`src/rtl/mem_port_arbiter.sv`:
```
// mem_port_arbiter: shares one unified memory port between the instruction
// fetch requester (I) and the load/store requester (D). Only one transaction
// is outstanding at a time. The response is routed back to the requester that
// owns the transaction, and the core is stalled while any request is pending.
// Optional feature macro: ARB_RESP_TIMEOUT_EN. When it is defined, a WAIT
// state that receives no response for TIMEOUT cycles completes with err=1
// and rdata=0.
module mem_port_arbiter #(
  parameter int unsigned ADDR_WIDTH   = 32,
  parameter int unsigned DATA_WIDTH   = 32,
  parameter int unsigned STARVE_LIMIT = 4,
  parameter int unsigned TIMEOUT      = 15
) (
  input  logic                  clk,
  input  logic                  rst,
  input  logic                  i_req,
  input  logic [ADDR_WIDTH-1:0] i_addr,
  output logic                  i_done,
  output logic [DATA_WIDTH-1:0] i_rdata,
  input  logic                  d_req,
  input  logic [3:0]            d_we,
  input  logic [ADDR_WIDTH-1:0] d_addr,
  input  logic [DATA_WIDTH-1:0] d_wdata,
  output logic                  d_done,
  output logic [DATA_WIDTH-1:0] d_rdata,
  output logic                  mem_req_valid,
  input  logic                  mem_req_ready,
  output logic [ADDR_WIDTH-1:0] mem_addr,
  output logic [3:0]            mem_we,
  output logic [DATA_WIDTH-1:0] mem_wdata,
  input  logic                  mem_resp_valid,
  input  logic [DATA_WIDTH-1:0] mem_rdata,
  output logic                  stall,
  output logic                  err
);

  localparam logic [1:0] ST_IDLE = 2'd0;
  localparam logic [1:0] ST_REQ  = 2'd1;
  localparam logic [1:0] ST_WAIT = 2'd2;

  localparam int unsigned SW = (STARVE_LIMIT < 1) ? 1 : $clog2(STARVE_LIMIT + 1);

  logic [1:0]    state;
  logic          owner_d;     // 1 = D owns the transaction, 0 = I
  logic [SW-1:0] starve_cnt;
  logic          grant_d;
  logic          grant_i;
  logic          resp_fire;
  logic          to_hit;
  logic          done_evt;

`ifdef ARB_RESP_TIMEOUT_EN
  localparam int unsigned TW = ($clog2(TIMEOUT + 1) < 4) ? 4 : $clog2(TIMEOUT + 1);
  logic [TW-1:0] to_cnt;

  // Count cycles spent in WAIT; the count restarts whenever WAIT is left.
  always_ff @(posedge clk or posedge rst) begin
    if (rst) begin
      to_cnt <= '0;
    end else if (state == ST_WAIT && !done_evt) begin
      to_cnt <= to_cnt + 1'b1;
    end else begin
      to_cnt <= '0;
    end
  end

  // Timeout fires on the TIMEOUT-th cycle after entry to WAIT, but only if no
  // response arrives in that cycle.
  assign to_hit = (state == ST_WAIT) && !mem_resp_valid && (to_cnt == TW'(TIMEOUT));
`else
  logic unused_timeout;
  assign unused_timeout = (TIMEOUT != 0);
  assign to_hit         = 1'b0;
`endif

  // D wins arbitration unless I has been passed over STARVE_LIMIT times in a row.
  assign grant_d = (state == ST_IDLE) && d_req &&
                   !(i_req && (starve_cnt == SW'(STARVE_LIMIT)));
  assign grant_i = (state == ST_IDLE) && !grant_d && i_req;

  // A response counts only in WAIT; strays in IDLE/REQ are ignored.
  assign resp_fire = (state == ST_WAIT) && mem_resp_valid;
  assign done_evt  = resp_fire || to_hit;

  // Completion pulses and combinational read-data routing to the owner.
  always_comb begin
    i_done  = done_evt && !owner_d;
    d_done  = done_evt && owner_d;
    i_rdata = '0;
    d_rdata = '0;
    if (resp_fire && !owner_d) i_rdata = mem_rdata;
    if (resp_fire && owner_d)  d_rdata = mem_rdata;
  end

  assign mem_req_valid = (state == ST_REQ);
  assign err           = to_hit;
  assign stall         = (i_req && !i_done) || (d_req && !d_done);

  // Arbitration FSM, request registers and the starvation counter.
  always_ff @(posedge clk or posedge rst) begin
    if (rst) begin
      state      <= ST_IDLE;
      owner_d    <= 1'b0;
      starve_cnt <= '0;
      mem_addr   <= '0;
      mem_we     <= '0;
      mem_wdata  <= '0;
    end else begin
      case (state)
        ST_IDLE: begin
          if (grant_d) begin
            owner_d   <= 1'b1;
            mem_addr  <= d_addr;
            mem_we    <= d_we;
            mem_wdata <= d_wdata;
            state     <= ST_REQ;
            if (!i_req) begin
              starve_cnt <= '0;
            end else if (starve_cnt != SW'(STARVE_LIMIT)) begin
              starve_cnt <= starve_cnt + 1'b1;
            end
          end else if (grant_i) begin
            owner_d    <= 1'b0;
            mem_addr   <= i_addr;
            mem_we     <= 4'h0;
            mem_wdata  <= '0;
            starve_cnt <= '0;
            state      <= ST_REQ;
          end
        end
        ST_REQ: begin
          if (mem_req_ready) state <= ST_WAIT;
        end
        ST_WAIT: begin
          if (done_evt) state <= ST_IDLE;
        end
        default: state <= ST_IDLE;
      endcase
    end
  end

endmodule

```
`config.mk`:
```
export PLATFORM = asap7
export DESIGN_NAME = mem_port_arbiter
export DESIGN_NICKNAME = d
export VERILOG_FILES = /design/src/rtl/mem_port_arbiter.sv
export SDC_FILE = /design/constraint.sdc
export NUM_CORES = 1
export LEC_CHECK = 0
export BUFFER_PORTS_ARGS = -buffer_cell BUFx2_ASAP7_75t_R
export CORE_ASPECT_RATIO = 0.9
export CORE_UTILIZATION = 30
export CORNER = TC
export CTS_BUF_LIST = BUFx4_ASAP7_75t_R
export CTS_CLUSTER_DIAMETER = 8
export DETAILED_ROUTE_END_ITERATION = 10
export SKIP_CTS_REPAIR_TIMING = 1
export SYNTH_ARGS = -nofsm -noshare
export SYNTH_HDL_FRONTEND = slang
export SYNTH_SLANG_ARGS = --single-unit
```
`constraint.sdc`:
```
# times in ps, capacitances in fF
create_clock -name clk -period 310 [get_ports clk]
set_clock_uncertainty 10 [all_clocks]
set_input_delay 93 -clock clk [delete_from_list [all_inputs] [get_ports clk]]
set_output_delay 93 -clock clk [all_outputs]
set_load 2 [all_outputs]
```
==> results of run 1 <==
kinds of logic (layout without fill, tap and decap cells):
kind of cell	Yosys count	after routing	synth area share [%]
flip-flops	74	74	47.3
AO/OA/AOI/OAI	110	110	25.1
buffers and inverters	108	393	10.3
AND/OR/NAND/NOR	112	112	16.8
other	2	75	0.148
XOR/XNOR	1	1	0.271
worst max-delay path, delay by kind of cell, from the launching register on:
family / cells / cell delay [ps]
buffers and inverters: 3 / 73
flip-flops: 1 / 69
AND/OR/NAND/NOR: 2 / 60
per-layer routing:
metal	track usage [%]	vias up	share of wire (%)
M7	0	-	0
M6	0	0	0
M5	3.97	0	10
M4	3.69	183	10
M3	13.7	395	43
M2	17.1	2699	37
M1	-	1943	-
final cells by class:
cell class	count	area (sq um)	area share [%]
timing repair buffer	300	24.0	27.2
clock inverter	7	0.729	0.826
tie	75	3.28	3.72
multi-input combinational	223	25.0	28.3
tap	98	2.86	3.24
inverter	77	3.40	3.85
clock buffer	9	0.919	1.04
sequential	74	28.1	31.8
worst paths after layout:
path | end | slack [ps]
min in group asynchronous | mem_wdata[1] | 52
worst max register to register | mem_wdata[5] | 14
worst min-delay path | mem_wdata[20] | 35
max in group asynchronous | mem_addr[13] | 194
worst max-delay path | i_rdata[16] | -62
worst min register to register | mem_addr[21] | 46
Yosys cell counts:
master | count | share of area (%)
AO31x2 | 1 | 0.39
BUFx4f | 4 | 0.79
BUFx2 | 17 | 2.1
AO22x1 | 6 | 1.3
INVx1 | 77 | 5.7
OAI21x1 | 1 | 0.20
AND2x2 | 65 | 9.6
NAND3x1 | 1 | 0.27
OAI22x1 | 2 | 0.49
AND3x1 | 4 | 0.59
NAND2x1 | 35 | 5.2
OA31x2 | 1 | 0.37
AND4x1 | 2 | 0.34
OR3x1 | 2 | 0.30
BUFx3 | 7 | 1.0
AO22x2 | 30 | 7.4
TIEHIx1 | 1 | 0.074
OR5x1 | 1 | 0.20
TIELOx1 | 1 | 0.074
BUFx6f | 3 | 0.74
AO32x1 | 1 | 0.20
NOR2x1 | 2 | 0.30
AO21x2 | 1 | 0.17
XNOR2x2 | 1 | 0.27
AOI21x1 | 32 | 6.3
AOI22x1 | 32 | 7.9
DFFASRHQNx1 | 74 | 47
AO21x1 | 3 | 0.44
through the flow:
stage / instances / utilization [%] / total power, W
5_1_grt: 863 / 45.2 / 0.00167
4_1_cts: 861 / 44.8 / 0.00160
3_5_place_dp: 845 / 43.9 / 0.00143
6_report: 863 / 45.2 / 0.00159
2_1_floorplan: 480 / - / 0.00115
3_3_place_gp: 845 / 43.9 / 0.00143
state kept, by name, indices dropped and copies added, names as in the netlist:
| name | cells |
|---|---|
| mem_addr | 32 |
| mem_wdata | 32 |
| state | 2 |
| owner_d | 1 |
| starve_cnt | 3 |
| mem_we | 4 |
power groups by stage:
stage	combinational, W	clock (W)	sequential, W
2_1_floorplan	0.000611	0	0.000534
3_3_place_gp	0.000882	0	0.000544
3_5_place_dp	0.000891	0	0.000543
4_1_cts	0.000892	0.000172	0.000536
5_1_grt	0.000943	0.000181	0.000543
6_report	0.000894	0.000165	0.000536
==> flow_summary_export.csv, run 1 <==
group,metric,value,unit
outcome,run_status,"finished with violations",
outcome,failed_checks,"setup timing",
pwr,vdd_ir_drop_max,0.00439,V
clock_tree,cts_root_buf,"BUFx4",
grt,grt_pass1_vias,5158,
detailed_routing,antenna_left,0,
clock_tree,clk_pin_slew_worst_paths,25,ps
timing,setup_total_negative_slack,-3896,ps
die,chipWidth,16.8,microns
critical_path,crit_required,207,ps
critical_path,r2r_cells,6,
finish,top_library_cells_by_usage_in_the_layout_fill_and_taps_aside,"BUFx2 (238), INVx1 (75), DFFASRHQNx1 (74), TIEHIx1 (74), AND2x2 (65)",
grt,wire_length_of_the_first_global_routing_pass,2560,microns
critical_path,worst-path-max-fanout,34,
synthesis,synthesis.area_per_instance,0.146,sq um
detailed_routing,m4_length,174,microns
synthesis,yosys_warnings,1,
finish,design.final.nets,898,
die,core_region,195,sq um
critical_path,setup.worst_path.start,"state[1]",
clock_tree,clock_path_buffers,2,
flow_run,max-cap-violations,0,
critical_path,start_kind,"register",
timing,timing.final.hold_violations,0,
clock_tree,cts-htree-levels,3,
synthesis,synth_seq_cells,74,
hold_path,hold_path_class,"in -> reg",
clock_tree,insertion_delay_to_the_later_sink_of_the_worst_skew_pair,63,ps
synthesis,seq_area_frac_synth,47.3,%
detailed_routing,route.detailed.drc,0,
detailed_routing,drt_first_iter_violations,118,
finish,layout-drive-gt1-share,54.8,%
critical_path,cpMaxStageDelayCell,"DFFASRHQNx1",
critical_path,slowest_delay,69,ps
timing,grt_setup_unrepaired,"yes",
die,die_ht,15.3,microns
placement,minimum_setup_slack_after_placement,-20.4,ps
finish,num_antenna_cells,0,
hold_path,hold_path_startpoint,"d_wdata[20]",
timing,worst_hold_slack,34.7,ps
pwr,combinationalPowerShare,56.0,%
detailed_routing,num_vias,5220,
critical_path,regToRegStartpoint,"state[0]",
die,initial_core_util,30.4,%
pwr,seq_power_share,33.6,%
critical_path,timing_worst_setup_path_type,"reg -> out",
grt,track_usage,7.74,%
pwr,netSwitchingPower,0.000661,W
timing,slew_viol_final,0,
critical_path,timing.critical_path.cells,"INVx2, AND4x1, BUFx10, AND2x2, BUFx2",
placement,hpwl,1360,microns
timing,clock.fmax,2.69,GHz
placement,gp_congestion,0.573,
clock_tree,cts_bufs_inserted,9,
grt,grt_max_degree,75,
hold_path,hold_depth,2,
detailed_routing,post_drt_via_cell_ratio,6.05,
pwr,power.clock.fraction,10.3,%
critical_path,end_kind,"primary output",
synthesis,netlist_area,59.3,sq um
timing,finalCriticalPeriod,372,ps
pwr,power_per_cell_area,18100,nW/um^2
die,num_rows,49,
pwr,p_sw_share,41.5,%
synthesis,netlist_instances,407,
finish,synthToLayoutAreaGrowth,48.9,%
detailed_routing,route.final.wire_length,1680,microns
grt,overflow_left_after_global_routing,0,
placement,placement.io_buffers,273,
finish,finish.instance_area,88.3,sq um
die,die_area,258,sq um
detailed_routing,m2Wirelength,620,microns
detailed_routing,first_pass_iters,4,
clock_tree,cts_tree,"built",
pwr,intPower,0.000933,W
timing,layout_setup_ws,-61.7,ps
timing,maxSlewHeadroom,55.5,%
detailed_routing,m3RoutedLength,715,microns
die,io-pin-count,275,
timing,worstMarginPinSlew,143,ps
timing,report.final.setup_viol,67,
synthesis,synth_cell_types,28,
finish,nFillCells,1027,
critical_path,worst-endpoint-arrival,269,ps
detailed_routing,wl_per_cell,1.95,microns
pwr,static-leakage-power,70.1,nW
timing,final_min_period_over_clock_period,120,%
placement,placedInstanceArea,85.7,sq um
clock_tree,clkSinkCount,74,
finish,layout_commonest_cell,"BUFx2",
Note: power is estimated with default switching activity, not from simulation.
==> inputs of run 2 (changes only) <==
--- a/config.mk
+++ b/config.mk
@@ -12,7 +12,6 @@
 export CTS_BUF_LIST = BUFx4_ASAP7_75t_R
 export CTS_CLUSTER_DIAMETER = 8
 export DETAILED_ROUTE_END_ITERATION = 10
-export SKIP_CTS_REPAIR_TIMING = 1
 export SYNTH_ARGS = -nofsm -noshare
 export SYNTH_HDL_FRONTEND = slang
 export SYNTH_SLANG_ARGS = --single-unit
==> run 2 against run 1 <==
Compared with the run above:
- the run still ends with setup timing unresolved
- fmax increased by 1.5%
- cell count is 0.23% higher
- cell area increased by 1.2%
- first-iteration DRC count fell by 4.2%
- critical path depth is the same
- register-to-register slack gained 7 ps
- sequential cell count is the same
- sequential share of layout area fell by 0.38 points
- routed wire length up 1.5%
- non-clock buffer count increased by 2
- critical path type unchanged
- critical endpoint is now i_rdata[12]
- largest cell class unchanged
==> flow_summary_export.csv, run 2 (synthesis results as in run 1) <==
group,metric,value,unit
clock_tree,cts_bufs_inserted,9,
timing,grt_setup_unrepaired,"yes",
placement,hpwl,1360,microns
pwr,vdd_ir_drop_max,0.00440,V
timing,clock.fmax,2.73,GHz
die,initial_core_util,30.4,%
critical_path,r2r_slack,22,ps
finish,num_antenna_cells,0,
detailed_routing,drt_first_iter_violations,113,
timing,finalCriticalPeriod,366,ps
critical_path,start_kind,"register",
die,core_region,195,sq um
timing,worstMarginPinSlew,146,ps
clock_tree,clock_path_buffers,2,
placement,placedInstanceArea,85.7,sq um
pwr,fin_total_pwr,0.00160,W
detailed_routing,first_pass_iters,4,
finish,layout-drive-gt1-share,54.9,%
critical_path,timing.critical_path.cells,"INVx2, AND4x1, BUFx6f, AND2x2, BUFx2",
placement,gp_congestion,0.573,
finish,design.final.nets,900,
finish,layoutNonFillerInstCount,865,
outcome,failed_checks,"setup timing",
placement,dpl.cell_count,845,
detailed_routing,post_drt_via_cell_ratio,6.05,
timing,worst_hold_slack,34.7,ps
detailed_routing,route.final.wire_length,1710,microns
finish,multi_input_gate_area_in_the_final_layout,25.1,sq um
placement,placement.io_buffers,273,
die,chipWidth,16.8,microns
finish,layout_commonest_cell,"BUFx2",
die,die_ht,15.3,microns
timing,report.final.setup_viol,67,
finish,nFillCells,1022,
timing,layout_setup_ws,-56.2,ps
pwr,static-leakage-power,73.5,nW
finish,finish.instance_area,89.3,sq um
grt,wire_length_of_the_first_global_routing_pass,2610,microns
timing,final_min_period_over_clock_period,118,%
pwr,power_per_cell_area,17900,nW/um^2
critical_path,worst-endpoint-arrival,263,ps
finish,layout.area.seq,28.1,sq um
clock_tree,cts_root_buf,"BUFx4",
detailed_routing,m4_length,176,microns
critical_path,crit_required,207,ps
clock_tree,clkSinkCount,74,
critical_path,slowest_delay,68,ps
clock_tree,clk_pin_slew_worst_paths,25,ps
clock_tree,cts_tree,"built",
critical_path,end_kind,"primary output",
finish,synthToLayoutAreaGrowth,50.8,%
flow_run,max-cap-violations,0,
finish,fin_util,45.8,%
clock_tree,cts.hold.buffers_added,0,
clock_tree,insertion_delay_to_the_later_sink_of_the_worst_skew_pair,63,ps
critical_path,regToRegStartpoint,"state[1]",
detailed_routing,num_vias,5236,
timing,slew_viol_final,0,
outcome,run_status,"finished with violations",
detailed_routing,m3RoutedLength,728,microns
critical_path,r2r_cells,6,
critical_path,timing_worst_setup_path_type,"reg -> out",
timing,maxSlewHeadroom,54.5,%
die,die_area,258,sq um
grt,overflow_left_after_global_routing,0,
critical_path,worst-path-max-fanout,17,
detailed_routing,antenna_left,0,
die,num_rows,49,
critical_path,crit-reg2reg-capture,"mem_wdata[6]",
critical_path,cpMaxStageDelayCell,"DFFASRHQNx1",
die,io-pin-count,275,
detailed_routing,wl_per_cell,1.97,microns
timing,timing.final.hold_violations,0,
critical_path,timing.critical_path.to,"i_rdata[12]",
grt,track_usage,7.93,%
detailed_routing,route.detailed.drc,0,
critical_path,setup.worst_path.start,"state[1]",
clock_tree,cts-htree-levels,3,
finish,top_library_cells_by_usage_in_the_layout_fill_and_taps_aside,"BUFx2 (232), INVx1 (75), DFFASRHQNx1 (74), TIEHIx1 (74), AND2x2 (64)",
hold_path,hold_path_class,"in -> reg",
finish,biggestRegsByFlops,"mem_addr x32, mem_wdata x32, mem_we x4",
detailed_routing,m2Wirelength,628,microns
grt,grt_max_degree,75,
grt,grt_pass1_vias,5232,
[run 2: worst max-delay path: cells and delay by family, from the launching register on]
kind                   cells  cell delay (ps)
AND/OR/NAND/NOR            2               64
buffers and inverters      3               65
flip-flops                 1               68
[run 2: stage by stage]
stage	setup slack (ps)	setup TNS, ps
after floorplan	3.00	0
after global placement	-18.7	-1105
after detailed placement	-20.4	-1160
after CTS	-59.0	-3729
after global routing	-68.7	-4343
final	-56.2	-3504
[run 2: routing by layer]
metal  vias to the layer above  part of all wire [%]  global-route usage (%)
M1                        1947                     -                       -
M2                        2707                    37                    17.4
M3                         397                    43                    14.1
M4                         185                    10                    3.78
M5                           0                    10                    4.00
M6                           0                     0                       0
M7                           -                     0                       0
[run 2: what timing repair did]
action,CTS,global route
cloned,2,0
setup buffers,2,0
gates resized for setup,62,3
endpoints found under the setup margin,67,68
pin swaps,0,1
[run 2: worst min path at each step]
stage,cells after the start,slack [ps],from,endpoint
2_1_floorplan,1,45,mem_addr[29],mem_addr[29]
5_1_grt,2,26,d_wdata[20],mem_wdata[20]
6_report,2,35,d_wdata[20],mem_wdata[20]
3_5_place_dp,1,47,mem_addr[6],mem_addr[6]
4_1_cts,2,31,d_wdata[20],mem_wdata[20]
3_3_place_gp,1,47,mem_addr[19],mem_addr[19]
[run 2: report_power, final]
group | total, W | leakage, nW | internal, W | switching [W]
Clock | 0.000165 | 1.63 | 0.0000608 | 0.000104
Combinational | 0.000902 | 59.0 | 0.000417 | 0.000485
Sequential | 0.000536 | 12.8 | 0.000461 | 0.0000748
[run 2: layout make-up]
cell class / instances / area share, %
flip-flops and latches: 74 / 31.4
multi-input cells: 223 / 28.1
repair buffers: 302 / 28.0
inverters: 77 / 3.80
tie cells: 75 / 3.67
well taps: 98 / 3.20
clock buffers: 9 / 1.03
clock inverters: 7 / 0.816
==> inputs of run 3 (changes only) <==
--- a/config.mk
+++ b/config.mk
@@ -5,7 +5,7 @@
 export SDC_FILE = /design/constraint.sdc
 export NUM_CORES = 1
 export LEC_CHECK = 0
-export BUFFER_PORTS_ARGS = -buffer_cell BUFx2_ASAP7_75t_R
+export BUFFER_PORTS_ARGS = -buffer_cell BUFx3_ASAP7_75t_R
 export CORE_ASPECT_RATIO = 0.9
 export CORE_UTILIZATION = 30
 export CORNER = TC
==> run 3 against run 2 <==
Compared with the run above:
- the run still ends with setup timing unresolved
- fmax fell by 0.59%
- combinational power increased by 3.5%
- cell count decreased by 0.81%
- register-to-register slack gained 2 ps
- core utilization rose by 1.4 points
- worst setup slack worse by 2.2 ps
- via count down 1.5%
- clock-buffer cell count is the same
- sequential cell count unchanged
- die area unchanged
- critical path type unchanged
- largest cell class unchanged
==> flow_summary_export.csv, run 3 (synthesis results as in run 1) <==
group,metric,value,unit
outcome,run_status,"finished with violations",
outcome,failed_checks,"setup timing",
flow_run,max-cap-violations,0,
placement,gp_congestion,0.584,
pwr,power_per_cell_area,17900,nW/um^2
critical_path,timing.critical_path.cells,"INVx2, AND4x2, BUFx10, AND2x2, BUFx3",
critical_path,worst-path-stages,5,
critical_path,end_kind,"primary output",
timing,worstMarginPinSlew,159,ps
detailed_routing,route.final.wire_length,1710,microns
placement,placedInstanceArea,88.8,sq um
grt,overflow_left_after_global_routing,0,
finish,top_library_cells_by_usage_in_the_layout_fill_and_taps_aside,"BUFx3 (270), INVx1 (75), DFFASRHQNx1 (74), TIEHIx1 (74), AND2x2 (64)",
finish,layout-drive-gt1-share,54.6,%
critical_path,timing_worst_setup_path_type,"reg -> out",
placement,placement.io_buffers,273,
hold_path,hold_path_startpoint,"d_wdata[14]",
detailed_routing,wl_per_cell,2.00,microns
critical_path,start_kind,"register",
die,core_region,195,sq um
pwr,fin_total_pwr,0.00165,W
die,initial_core_util,30.4,%
clock_tree,cts-htree-levels,3,
critical_path,setup.worst_path.start,"state[1]",
grt,wire_length_of_the_first_global_routing_pass,2600,microns
timing,finalCriticalPeriod,368,ps
die,die_area,258,sq um
detailed_routing,first_pass_iters,3,
critical_path,cpMaxStageDelayCell,"DFFASRHQNx1",
critical_path,timing.critical_path.max_delay_family,"flip-flops",
die,num_rows,49,
grt,track_usage,7.93,%
placement,hpwl,1360,microns
placement,minimum_setup_slack_after_placement,-16.2,ps
clock_tree,cts_tree,"built",
finish,nFillCells,1050,
grt,grt_max_degree,75,
clock_tree,insertion_delay_to_the_later_sink_of_the_worst_skew_pair,64,ps
finish,num_antenna_cells,0,
timing,worst_hold_slack,32.0,ps
finish,synthToLayoutAreaGrowth,55.5,%
detailed_routing,drt_first_iter_violations,86,
detailed_routing,antenna_left,0,
finish,design.final.nets,893,
critical_path,r2r_slack,24,ps
critical_path,crit_required,207,ps
pwr,static-leakage-power,81.9,nW
clock_tree,clk_pin_slew_worst_paths,26,ps
critical_path,r2r_cells,7,
critical_path,regToRegStartpoint,"state[1]",
finish,layout_commonest_cell,"BUFx3",
timing,clock.fmax,2.71,GHz
timing,slew_viol_final,0,
timing,report.final.setup_viol,67,
critical_path,crit-reg2reg-capture,"mem_addr[30]",
critical_path,worst-path-max-fanout,17,
timing,timing.final.hold_violations,0,
critical_path,timing.critical_path.to,"i_rdata[25]",
timing,grt_setup_unrepaired,"yes",
die,io-pin-count,275,
timing,layout_setup_ws,-58.4,ps
finish,finish.instance_area,92.1,sq um
detailed_routing,num_vias,5157,
critical_path,crit_buf_inv,3,
clock_tree,cts.hold.buffers_added,0,
pwr,vdd_ir_drop_max,0.00537,V
detailed_routing,route.detailed.drc,0,
timing,final_min_period_over_clock_period,119,%
timing,maxSlewHeadroom,50.4,%
clock_tree,cts_root_buf,"BUFx4",
clock_tree,clock_path_buffers,2,
clock_tree,clkSinkCount,74,
detailed_routing,post_drt_via_cell_ratio,6.01,
clock_tree,cts_bufs_inserted,9,
finish,biggestRegsByFlops,"mem_addr x32, mem_wdata x32, mem_we x4",
critical_path,slowest_delay,70,ps
die,die_ht,15.3,microns
critical_path,worst-endpoint-arrival,265,ps
hold_path,hold_path_class,"in -> reg",
grt,grt_pass1_vias,5149,
die,chipWidth,16.8,microns
==> run 3: changes by cell type in the layout (fill, tap and decap cells not counted), moves of 2 or more <==
cell / delta
INVx2: -3
INVx5: +2
INVx4: -2
BUFx2: -232
INVx3: +2
BUFx3: +233
BUFx6f: -10
==> run 3: cell type report <==
class / instances / area, sq um / area share (%)
Tie cell: 75 / 3.28 / 3.56
Sequential cell: 74 / 28.1 / 30.4
Timing Repair Buffer: 295 / 27.7 / 30.0
Inverter: 77 / 3.40 / 3.69
Multi-Input combinational cell: 223 / 25.1 / 27.2
Tap cell: 98 / 2.86 / 3.10
Clock buffer: 9 / 0.919 / 0.997
Clock inverter: 7 / 0.875 / 0.949
==> run 3: layer usage <==
metal / vias up / track usage (%) / wire length (microns)
M1: 1933 / - / -
M6: 0 / 0 / 0
M4: 180 / 3.80 / 172
M2: 2667 / 17.4 / 632
M7: - / 0 / 0
M5: 0 / 4.26 / 181
M3: 377 / 13.9 / 725
==> run 3: worst min-delay path by stage <==
stage,to,cells after the start
2_1_floorplan,mem_addr[29],1
3_3_place_gp,mem_addr[25],1
3_5_place_dp,mem_addr[12],1
4_1_cts,mem_wdata[18],2
5_1_grt,mem_wdata[14],2
6_report,mem_wdata[14],2
==> run 3: what timing repair did <==
action                                  CTS  global route
setup buffers                             2             1
gates cloned                              1             1
pin swaps                                 0             1
endpoints found under the setup margin   67            68
endpoints found under the hold margin     0             0
gates resized for setup                  19             7
==> run 3: power by group <==
part           leakage, nW  internal (W)  total (W)  switching [W]
Clock                 1.86     0.0000651   0.000178       0.000113
Combinational         67.2      0.000453   0.000934       0.000481
Sequential            12.8      0.000461   0.000535      0.0000746
==> run 3: through the flow <==
step	util [%]	instances	setup TNS, ps
2_1_floorplan	-	480	0
3_3_place_gp	45.5	837	-816
3_5_place_dp	45.5	837	-858
4_1_cts	47.1	856	-3726
5_1_grt	47.2	858	-4484
6_report	47.2	858	-3673
